==> src/rtl/light_monitor.sv <==
// light_monitor: conflict monitor between the intersection light controller and the lamp
// driver. Samples the street A/B light codes every cycle, checks for illegal codes,
// conflicting right-of-way, illegal colour transitions and yellow duration, and on the
// first violation latches a fault and drives a flash signal used to force flashing red.
//
// Ports:
//   clk          - clock, rising edge
//   rst_n        - asynchronous active-low reset
//   La, Lb       - street A/B light codes (10 green, 01 yellow, 00 red, 11 illegal)
//   fault_clr    - clear request; honoured only in FAULT with both streets red
//   fault        - sticky fault flag
//   fault_code   - cause of latched fault (0 none, 1 illegal code, 2 conflict,
//                  3 illegal transition, 4 short yellow, 5 long yellow)
//   fault_street - street that caused the fault (0 = A, 1 = B)
//   flash        - flash drive, toggles every FLASH_HALF cycles while in FAULT
module light_monitor #(
    parameter int unsigned YELLOW_MIN = 500001,
    parameter int unsigned YELLOW_MAX = 600000,
    parameter int unsigned FLASH_HALF = 25000000,
    parameter int unsigned CNT_W      = 32
) (
    input  logic       clk,
    input  logic       rst_n,
    input  logic [1:0] La,
    input  logic [1:0] Lb,
    input  logic       fault_clr,
    output logic       fault,
    output logic [2:0] fault_code,
    output logic       fault_street,
    output logic       flash
);

    localparam logic [1:0] Red    = 2'b00;
    localparam logic [1:0] Yellow = 2'b01;
    localparam logic [1:0] Green  = 2'b10;
    localparam logic [1:0] Bad    = 2'b11;

    localparam logic [CNT_W-1:0] YMin      = CNT_W'(YELLOW_MIN);
    localparam logic [CNT_W-1:0] YMax      = CNT_W'(YELLOW_MAX);
    localparam logic [CNT_W-1:0] YSat      = CNT_W'(YELLOW_MAX + 1);
    localparam logic [CNT_W-1:0] FlashLast = CNT_W'(FLASH_HALF - 1);

    typedef enum logic [0:0] {StMonitor, StFault} state_e;

    state_e           state;
    logic [1:0]       prev_a, prev_b;
    logic [CNT_W-1:0] ycnt_a, ycnt_b;
    logic [CNT_W-1:0] flash_cnt;

    logic [2:0] code_a, code_b;
    logic       conflict;
    logic [2:0] viol_code;
    logic       viol_street;
    logic       clear_ok;

    // Per-street checks except conflict; lowest code wins within the street.
    function automatic logic [2:0] street_check(input logic [1:0]       cur,
                                                input logic [1:0]       prv,
                                                input logic [CNT_W-1:0] ycnt);
        logic [2:0] code;
        code = 3'd0;
        if (cur == Bad) begin
            code = 3'd1;
        end else if ((prv == Green  && cur == Red)    ||
                     (prv == Yellow && cur == Green)  ||
                     (prv == Red    && cur == Yellow)) begin
            code = 3'd3;
        end else if (prv == Yellow && cur == Red && ycnt < YMin) begin
            code = 3'd4;
        end else if (cur == Yellow && ycnt == YMax) begin
            code = 3'd5;
        end
        return code;
    endfunction

    function automatic logic [CNT_W-1:0] ycnt_next(input logic [1:0]       cur,
                                                   input logic [1:0]       prv,
                                                   input logic [CNT_W-1:0] ycnt);
        logic [CNT_W-1:0] nxt;
        nxt = '0;
        if (cur == Yellow) begin
            if (prv != Yellow) begin
                nxt = CNT_W'(1);
            end else if (ycnt != YSat) begin
                nxt = ycnt + CNT_W'(1);
            end else begin
                nxt = ycnt;
            end
        end
        return nxt;
    endfunction

    always_comb begin
        code_a      = street_check(La, prev_a, ycnt_a);
        code_b      = street_check(Lb, prev_b, ycnt_b);
        conflict    = (La != Red) && (Lb != Red);
        viol_code   = 3'd0;
        viol_street = 1'b0;
        // Candidates in A-first order; strict less-than keeps street A on equal codes.
        if (code_a != 3'd0) begin
            viol_code   = code_a;
            viol_street = 1'b0;
        end
        if (conflict && (viol_code == 3'd0 || viol_code > 3'd2)) begin
            viol_code   = 3'd2;
            viol_street = 1'b0;
        end
        if (code_b != 3'd0 && (viol_code == 3'd0 || code_b < viol_code)) begin
            viol_code   = code_b;
            viol_street = 1'b1;
        end
        clear_ok = fault_clr && (La == Red) && (Lb == Red);
    end

    always_ff @(posedge clk or negedge rst_n) begin
        if (!rst_n) begin
            state        <= StMonitor;
            prev_a       <= Red;
            prev_b       <= Red;
            ycnt_a       <= '0;
            ycnt_b       <= '0;
            flash_cnt    <= '0;
            fault        <= 1'b0;
            fault_code   <= 3'd0;
            fault_street <= 1'b0;
            flash        <= 1'b0;
        end else begin
            unique case (state)
                StMonitor: begin
                    prev_a <= La;
                    prev_b <= Lb;
                    ycnt_a <= ycnt_next(La, prev_a, ycnt_a);
                    ycnt_b <= ycnt_next(Lb, prev_b, ycnt_b);
                    if (viol_code != 3'd0) begin
                        state        <= StFault;
                        fault        <= 1'b1;
                        fault_code   <= viol_code;
                        fault_street <= viol_street;
                        flash_cnt    <= '0;
                        flash        <= 1'b1;
                    end
                end
                StFault: begin
                    // prev/ycnt frozen; first fault held until an all-red clear.
                    if (clear_ok) begin
                        state        <= StMonitor;
                        prev_a       <= Red;
                        prev_b       <= Red;
                        ycnt_a       <= '0;
                        ycnt_b       <= '0;
                        flash_cnt    <= '0;
                        fault        <= 1'b0;
                        fault_code   <= 3'd0;
                        fault_street <= 1'b0;
                        flash        <= 1'b0;
                    end else if (flash_cnt == FlashLast) begin
                        flash_cnt <= '0;
                        flash     <= ~flash;
                    end else begin
                        flash_cnt <= flash_cnt + CNT_W'(1);
                    end
                end
                default: state <= StMonitor;
            endcase
        end
    end

endmodule

==> config.mk <==
export PLATFORM = ihp-sg13g2
export DESIGN_NAME = light_monitor
export DESIGN_NICKNAME = d
export VERILOG_FILES = /design/src/rtl/light_monitor.sv
export SDC_FILE = /design/constraint.sdc
export NUM_CORES = 1
export LEC_CHECK = 0
export BUFFER_PORTS_ARGS = -buffer_cell sg13g2_buf_1
export CORE_UTILIZATION = 51
export DETAILED_ROUTE_END_ITERATION = 8
export PLACE_DENSITY = 0.77
export SYNTH_ARGS = -nofsm -noshare
export SYNTH_HDL_FRONTEND = slang
export SYNTH_SLANG_ARGS = --single-unit
==> constraint.sdc <==
create_clock -name clk -period 2.6 [get_ports clk]
set_clock_uncertainty 0.2 [all_clocks]
set_input_delay 0.13 -clock clk [delete_from_list [all_inputs] [get_ports clk]]
set_output_delay 0.13 -clock clk [all_outputs]
set_load 0.02 [all_outputs]
Word level (Yosys, flattened, before mapping):

Index checks and enable logic that the tools add are counted.

* add/subtract/negate cells: 3
* order comparisons: 4
* equality and inequality tests: 22
* multiplexer cells: 42
* bitwise logic cells: 2
* reductions and logical operators: 38

Operators with widths (number)
* $mux W32: 10
* $pmux W32 S2: 3
* $add A32 B1 Y32 const B: 3
* $eq A32 B20 Y1 const B: 2
* $lt A32 B19 Y1 const B: 2
* $ne A32 B20 Y1 const B: 2
* $mux W3: 13
* $eq A32 B25 Y1 const B: 1
* $logic_and A1 B1 Y1: 17
* $eq A2 B2 Y1 const B: 6
* $reduce_bool A3 Y1: 3
* $eq A2 B1 Y1 const B: 4
* $logic_not A2 Y1: 4
* $mux W1: 8
* $ne A4 B4 Y1 const B: 2
* $pmux W1 S2: 4
* $pmux W2 S2: 2
* $reduce_and A2 Y1: 4
* $logic_not A3 Y1: 2
* $logic_or A1 B1 Y1: 6
* $ne A2 B1 Y1 const B: 3
* $pmux W3 S2: 1
* $reduce_bool A2 Y1: 2
* $gt A3 B2 Y1 const B: 1
* other kinds (5): 6

* bits in registers: 107
* bits of input ports: 7
* output and inout bits: 6

Logic depth before layout (Yosys ltp):

Gate-level depths: netlist of the first run.

* depth in word-level cells: 19
* gate-level depth with buffers: 13
* gate-level depth less buffers: 9

Least setup slack after synthesis of the first run:

Ideal clock, no wire load.

* path type: register to register
* start point: reg ycnt_b[10]
* end point: reg flash_cnt[22]
* arrival: 1.636 ns
* required time: 2.262 ns
* path slack: 0.626 ns
* cell stages (with the launch flop): 13
* buffers on the path: 3
* period minus slack after synthesis: 1.974 ns
* cell sequence: dfrbpq_1 -> buf_8 -> nand4_1 -> nor4_2 -> nand4_1 -> o21ai_1 -> or3_2 -> a21o_2 -> a221oi_1 -> buf_4 -> nand2b_2 -> buf_8 -> a221oi_1

* cells in the longest elaborated chain, start to end: 12
* elaborated cells on any way between the ends: 15

RTL lines
* start, declared: line 47 `logic [CNT_W-1:0] ycnt_a, ycnt_b;`
* start signal, assigned: line 133 `ycnt_b <= ycnt_next(Lb, prev_b, ycnt_b);`
* parallel branches: the longest is 3 deep, another holds $lt A32 B19 Y1
* $mux W3 (*): line 68 `end else if (prv == Yellow && cur == Red && ycnt < YMin) begin`
* $mux W3 (*): line 64 `end else if ((prv == Green && cur == Red) ||`
* $mux W3 (*): line 62 `if (cur == Bad) begin`
* $lt A3 B3 Y1: line 108 `if (code_b != 3'd0 && (viol_code == 3'd0 || code_b < viol_code)) begin`
* $logic_or A1 B1 Y1: line 108
* $logic_and A1 B1 Y1: line 108
* $mux W3 (*): line 108
* $reduce_bool A3 Y1 (*): line 134 `if (viol_code != 3'd0) begin`
* $ne A2 B2 Y1 (no source line) (*)
* end signal, assigned: line 160 `flash_cnt <= flash_cnt + CNT_W'(1);`
* end, declared: line 48 `logic [CNT_W-1:0] flash_cnt;`

Mark *: on every way between the ends.
A chain may end at the register's enable or synchronous reset.

Worst setup path in the final report of the first run:

* start point: in La[0]
* end point: reg flash_cnt[28]

* cells in the longest elaborated chain, start to end: 18
* elaborated cells on any way between the ends: 36

RTL lines
* start, declared: line 24 `input logic [1:0] La,`
* $eq A2 B1 Y1 (tied with other cells): line 66, 70
* $logic_and A1 B1 Y1 (on tied branches)
* $mux W3 (tied with other cells): line 70 `end else if (cur == Yellow && ycnt == YMax) begin`
* $mux W3 or $logic_or A1 B1 Y1 (tied branches): line 68, 65
* $mux W3: line 64
* $mux W3: line 62
* $reduce_bool A3 Y1: line 100 `if (code_a != 3'd0) begin`
* $mux W3: line 100
* [2 not listed]
* $logic_and A1 B1 Y1: line 104 `if (conflict && (viol_code == 3'd0 || viol_code > 3'd2)) begin`
* $mux W3: line 104
* $lt A3 B3 Y1 or $logic_not A3 Y1 (tied branches): line 108
* $logic_or A1 B1 Y1: line 108
* $logic_and A1 B1 Y1: line 108
* $mux W3: line 108
* $reduce_bool A3 Y1: line 134
* $ne A2 B2 Y1 (no source line)

Parallel ways exist; a longest one is shown, timed or not.

==> summary.md, run 1 <==
| Metric | Value |
|---|---|
| Clock network fraction of design power | 31.4% |
| Detailed placement HPWL | 15400 um |
| Crit Path Category | in2reg |
| Post-synthesis net count | 792 |
| Final slew viol count | 0 |
| Power per cell area | 358 nW/um^2 |
| Violations in the final reports | fanout limit |
| Critical-path cell list | dlygate4sd3_1 -> buf_1 -> nor2b_2 -> nand2_1 -> nor4_2 -> nand2_1 -> or3_2 -> a21o_2 -> a221oi_1 -> nand2b_2 -> buf_1 -> buf_1 -> a21oi_1 |
| Total internal power | 0.00357 W |
| Family of cells with the greatest summed delay on the critical path | simple AND/OR/NAND/NOR gates |
| Leakage Power | 679 nW |
| Yosys cell types | 38 |
| Chip width | 187 um |
| Ports placed on the boundary | 13 |
| First-pass GRT wire length | 33800 um |
| Depth of the worst register-to-register path | 11 |
| Max FO, Critical Path | 8 |
| Dominant cell type by area after synthesis | dfrbpq_1 |
| Remaining routing DRC violations | 0 |
| Critical-path top delay cell | dlygate4sd3_1 |
| Vias | 5692 |
| CORE AREA | 22300 um^2 |
| Wire length after detailed routing | 20600 um |
| Worst reg2reg startpoint | ycnt_a[12] |
| Number of antenna violations at the first check in global routing | 0 |
| Worst-case register-to-register setup slack | 0.25 ns |
| Max-fanout violation count | 1 |
| Tightest slew margin relative to the limit | 85.2% |
| Sw Ratio | 20.1% |
| Count of TritonRoute iterations in the first routing pass | 5 |
| Final GP Congestion | 0.507 |
| Via count normalized by instance count | 6.91 |
| Setup TNS | 0 ns |
| Number of max-capacitance violations reported | 0 |
| Routed wire per std cell | 24.9 um |
| Psw | 0.000896 W |
| Synth Register Bits | 107 |
| Cell seen most often among critical-path stages | buf_1 |
| Via count of the first global-routing pass | 5628 |
| Relative contribution of combinational cells to total power | 12.3% |
| Cells after synthesis | 785 |
| Die footprint | 34900 um^2 |
| Share of total power in sequential cells | 56.3% |
| Data arrival time of the worst path | 2.41 ns |
| Number of CTS-inserted buffers | 17 |
| Startpoint type of the worst setup path | input port |
| Num Clock Sinks | 107 |
| Outcome | finished with violations |
| Root buf cell | buf_8 |
| Grt ovf | 0 |
| Die Ht | 187 um |
| Commonest non-fill, non-tap cell in the layout | dfrbpq_1 |
| Worst path required time | 2.57 ns |
| Highest clock rate | 411 MHz |
| Clock Tree Buf Depth | 2 |
| Yosys Warn Count | 1 |
| Max H-tree Level | 4 |
| Transition time at the pin with the least slew margin | 0.372 ns |
| Summed instance area of the synthesized netlist | 11800 um^2 |
| Worst hold path cell count | 3 |
| Commonest cells after routing, fill and taps aside | dfrbpq_1 (107), nor2_1 (85), nand2_1 (76) |
| Clock transition time at the flip-flop clock pins of the worst setup and hold paths | 0.03 ns |
| Floorplan row count | 39 |
| Number of hold violations in the final report | 0 |
| Worst ir drop on vdd | 0.00735 V |
| Clock tree from TritonCTS | done |
| Final setup violation count | 0 |
| Fraction of final layout cells with drive strength greater than 1 | 4.00% |
| Portion of the post-synthesis area used by sequential elements | 44.6% |
| Overall power consumption | 0.00446 W |
| Type of element capturing the critical path | flop |
| Initial Util | 52.8% |
| Drt initial violations | 458 |
| Unrepaired setup endpoints after global routing | no |
| Final critical path time including I/O delays and setup | 2.43 ns |
| Hold Crit Endpoint | prev_a[0] |
| Total routing resource utilization after global routing | 8.17% |
| Area growth from synthesis to final layout | 5.89% |
| Hold Path Class | in2reg |
| Antenna fix cells | 0 |
| Worst flop-to-flop path endpoint | flash_cnt[28] |
| ANT nets after route | 0 |
| Num tapcells | 0 |
| Post-synth top area share | 44.6% |
| Synth Area per Inst | 15.0 um^2 |
| Nets | 828 |
| Pin count of the biggest net entering global routing | 17 |
| Worst skew pair latency | 0.30 ns |
| Min-Delay Startpoint | fault_clr |
| Final Cycle Share | 93.6% |
| Port Buf Inserts | 12 |
| Leading cell types by total area after synthesis | dfrbpq_1 (45%), o21ai_1 (5.5%), nor2_1 (5.2%) |
| Combined buffer and inverter count along the critical path | 4 |
| Biggest cell delay along the critical path | 0.39 ns |
[power by group through the flow]
| stage | Combinational [W] | Clock [W] | Sequential, W |
|---|---|---|---|
| 2_1_floorplan | 0.000391 | 0 | 0.00253 |
| 3_3_place_gp | 0.000505 | 0 | 0.00252 |
| 3_5_place_dp | 0.000530 | 0 | 0.00253 |
| 4_1_cts | 0.000538 | 0.00142 | 0.00251 |
| 5_1_grt | 0.000605 | 0.00149 | 0.00253 |
| 6_report | 0.000550 | 0.00140 | 0.00251 |
[Yosys cell counts, drive strengths merged]
master / n
dlygate4sd2: 1
nand3: 32
a22oi: 19
nand4: 21
a221oi: 8
dfrbpq: 107
or4: 2
buf: 56
mux2: 4
nand3b: 2
or2: 9
nand2b: 14
nor2: 86
o21ai: 71
xnor2: 19
inv: 46
and3: 12
and2: 26
nor3: 26
xor2: 24
a21oi: 64
nor2b: 12
nor4: 22
and4: 8
nand2: 76
a21o: 17
or3: 1
[tightest hold or removal path, delay by kind of cell]
| kind | cells | cell delay, ns |
|---|---|---|
| and+or+nand+nor | 1 | 0.16 |
| buffers and inverters | 1 | 0.08 |
| AOI/OAI and AO/OA | 1 | 0.10 |
[flip-flops by register name, indices dropped and copies added, names as in the netlist]
signal,count
ycnt_a,32
flash,1
ycnt_b,32
prev_a,2
fault_code,3
fault,1
prev_b,2
state,1
fault_street,1
flash_cnt,32
[routing by layer]
metal	routed length, um	vias up	global-route usage (%)
Metal5	43	-	0
Metal4	1000	7	0.359
Metal3	9090	212	13.0
Metal2	10400	2620	20.1
Metal1	-	2853	-
[per-stage QoR]
step	hold slack [ns]	setup WS [ns]	cells	utilization, %	area (um^2)
2_1_floorplan	0.0270	0.626	785	-	11800
3_3_place_gp	0.0825	0.271	792	51.9	11600
3_5_place_dp	0.0943	0.0947	792	51.9	11600
4_1_cts	0.0246	0.0651	819	55.7	12400
5_1_grt	0.0473	0.0388	824	55.9	12500
6_report	0.0376	0.166	824	55.9	12500
[timing repair]
item | 4_1_cts | 5_1_grt
setup buffers | 0 | 5
hold endpoints to repair | 6 | 0
hold buffers | 5 | 0
resized for setup | 0 | 2
endpoints found under the setup margin | 0 | 13
[area by class of cell]
| cell class | instances | area (um^2) |
|---|---|---|
| multi-input combinational | 575 | 5600 |
| timing repair buffer | 74 | 593 |
| inverter | 46 | 250 |
| fill | 1203 | 9830 |
| clock buffer | 17 | 749 |
| sequential | 107 | 5240 |
| clock inverter | 5 | 27.2 |
[worst max-delay path by stage]
stage	start	endpoint	slack (ns)	cells past startpoint
after floorplan	ycnt_b[10]	flash_cnt[22]	0.63	12
after global placement	Lb[0]	flash_cnt[21]	0.27	12
after detailed placement	Lb[0]	flash_cnt[14]	0.09	12
after CTS	Lb[0]	flash_cnt[14]	0.07	13
after global routing	La[0]	flash_cnt[1]	0.04	13
final	La[0]	flash_cnt[28]	0.17	13
[kinds of logic (layout without fill, tap and decap cells)]
family / after synthesis / after routing / synth area share [%]
and+or+nand+nor: 349 / 349 / 26.6
muxes: 4 / 4 / 0.617
AOI/OAI and AO/OA: 179 / 179 / 15.0
DFF: 107 / 107 / 44.6
xor gates and xnor gates: 43 / 43 / 5.30
buffers and inverters: 103 / 142 / 7.88
Power figures use the tool's default switching activity.
==> run 2: changes to the inputs <==
--- a/config.mk
+++ b/config.mk
@@ -9,6 +9,7 @@
 export CORE_UTILIZATION = 51
 export DETAILED_ROUTE_END_ITERATION = 8
 export PLACE_DENSITY = 0.77
+export REMOVE_ABC_BUFFERS = 1
 export SYNTH_ARGS = -nofsm -noshare
 export SYNTH_HDL_FRONTEND = slang
 export SYNTH_SLANG_ARGS = --single-unit
==> summary.md, run 2 (synthesized netlist as in run 1, its figures left out) <==
| Metric | Value |
|---|---|
| Die Ht | 187 um |
| Area growth from synthesis to final layout | 5.69% |
| Chip width | 187 um |
| Max FO, Critical Path | 8 |
| Power per cell area | 357 nW/um^2 |
| Number of antenna violations at the first check in global routing | 0 |
| Grt ovf | 0 |
| Final GP Congestion | 0.451 |
| ANT nets after route | 0 |
| Critical-path cell list | dlygate4sd3_1 -> buf_1 -> nor2_2 -> mux2_1 -> a22oi_1 -> o21ai_1 -> or3_2 -> a21o_1 -> a221oi_1 -> nand2b_2 -> buf_4 -> buf_1 -> o21ai_1 |
| Max-fanout violation count | 1 |
| Remaining routing DRC violations | 0 |
| Largest registers | flash_cnt (32), ycnt_a (32), ycnt_b (32) |
| Layer with the highest usage | Metal2 |
| Overall power consumption | 0.00444 W |
| Drt initial violations | 424 |
| Final critical path time including I/O delays and setup | 2.41 ns |
| Minimum setup slack in the final design | 0.186 ns |
| Biggest cell delay along the critical path | 0.35 ns |
| Clock Tree Buf Depth | 2 |
| Final cell count without fillers | 821 |
| Metal3 Track Usage GR | 11.9% |
| Ports placed on the boundary | 13 |
| Via count of the first global-routing pass | 5379 |
| Final setup violation count | 0 |
| Worst slack after detailed placement | 0.273 ns |
| Critical-path top delay cell | dlygate4sd3_1 |
| Metal2 GRT Util | 19.6% |
| Placement-stage cell area | 11500 um^2 |
| Detailed placement HPWL | 14700 um |
| Tightest slew margin relative to the limit | 86.3% |
| Num tapcells | 0 |
| Number of max-capacitance violations reported | 0 |
| Die footprint | 34900 um^2 |
| Max H-tree Level | 4 |
| Commonest cells after routing, fill and taps aside | dfrbpq_1 (107), nor2_1 (85), nand2_1 (76) |
| Initial Util | 52.8% |
| Non-Filler Cell Area, Final | 12400 um^2 |
| Worst path required time | 2.57 ns |
| Setup TNS | 0 ns |
| Final Cycle Share | 92.8% |
| Final slew viol count | 0 |
| Routed wire per std cell | 24.0 um |
| Number of hold violations in the final report | 0 |
| Port Buf Inserts | 12 |
| Fraction of final layout cells with drive strength greater than 1 | 3.90% |
| Type of element capturing the critical path | flop |
| Leakage Power | 683 nW |
| Metal4 track demand over resource | 0.436% |
| Metal4 wire length | 1300 um |
| Num Clock Sinks | 107 |
| Hold Path Class | in2reg |
| Commonest non-fill, non-tap cell in the layout | dfrbpq_1 |
| Floorplan row count | 39 |
| Vias | 5556 |
| Transition time at the pin with the least slew margin | 0.345 ns |
| Count of TritonRoute iterations in the first routing pass | 5 |
| Clock tree from TritonCTS | done |
| Data arrival time of the worst path | 2.38 ns |
| Number of CTS-inserted buffers | 17 |
| Total routing resource utilization after global routing | 7.77% |
| Number of cells upsized or downsized after cts | 0 |
| Pin count of the biggest net entering global routing | 17 |
| Startpoint type of the worst setup path | input port |
| Worst skew pair latency | 0.30 ns |
| Worst ir drop on vdd | 0.00621 V |
| Filler Cell Count | 1190 |
| Crit Path Category | in2reg |
| Placed cell count | 789 |
| Sum of routed wire segments on Metal2 | 10200 um |
| Via count normalized by instance count | 6.77 |
| Wire length after detailed routing | 19700 um |
| Highest clock rate | 414 MHz |
| Detail Route Metal3 WL | 8190 um |
| Outcome | finished with violations |
| CORE AREA | 22300 um^2 |
| Antenna fix cells | 0 |
| First-pass GRT wire length | 32500 um |
| Root buf cell | buf_8 |
| Clock transition time at the flip-flop clock pins of the worst setup and hold paths | 0.03 ns |
| Nets | 825 |
| Violations in the final reports | fanout limit |
[run 2: timing repair]
action,CTS,global route
endpoints found under the setup margin,0,4
hold buffers,5,0
setup buffers,0,5
hold endpoints to repair,8,0
[run 2: through the flow]
stage | utilization (%) | hold WS [ns]
6_report | 55.8 | 0.0394
5_1_grt | 55.8 | 0.0623
4_1_cts | 55.6 | 0.0290
3_5_place_dp | 51.7 | 0.0948
3_3_place_gp | 51.7 | 0.0834
2_1_floorplan | - | 0.0256
[run 2: layout make-up]
class                   count  area (um^2)  share of cell area, %
multi-input cells         575         5600                   45.0
flip-flops and latches    107         5240                   42.2
clock buffers              17          749                   6.03
repair buffers             71          570                   4.58
inverters                  46          250                   2.01
clock inverters             5         27.2                  0.219
[run 2: metal layers]
metal	share of wire (%)	up-vias
Metal2	52	2480
Metal1	-	2850
Metal4	6.6	0
Metal3	42	226
Metal5	0	-
[run 2: power breakdown]
part           internal (W)  switching, W
clock network      0.000926      0.000465
registers           0.00242     0.0000891
logic              0.000212      0.000322
[run 2: worst max-delay path: cells and delay by family]
kind            cells  cell delay (ns)
buf+inv             4             0.76
mux                 1             0.14
compound gates      5             0.87
simple gates        3             0.47
[run 2: worst paths after layout]
path                       cells after the start     startpoint            end  slack, ns
min                                            3      fault_clr          state       0.04
min reg2reg                                    2  flash_cnt[21]  flash_cnt[21]       0.11
min in group asynchronous                      2          rst_n     ycnt_b[12]       0.31
max                                           13          Lb[0]  flash_cnt[10]       0.19
max in group asynchronous                      5          rst_n  flash_cnt[31]       1.11
max reg2reg                                   11      ycnt_b[9]  flash_cnt[14]       0.29
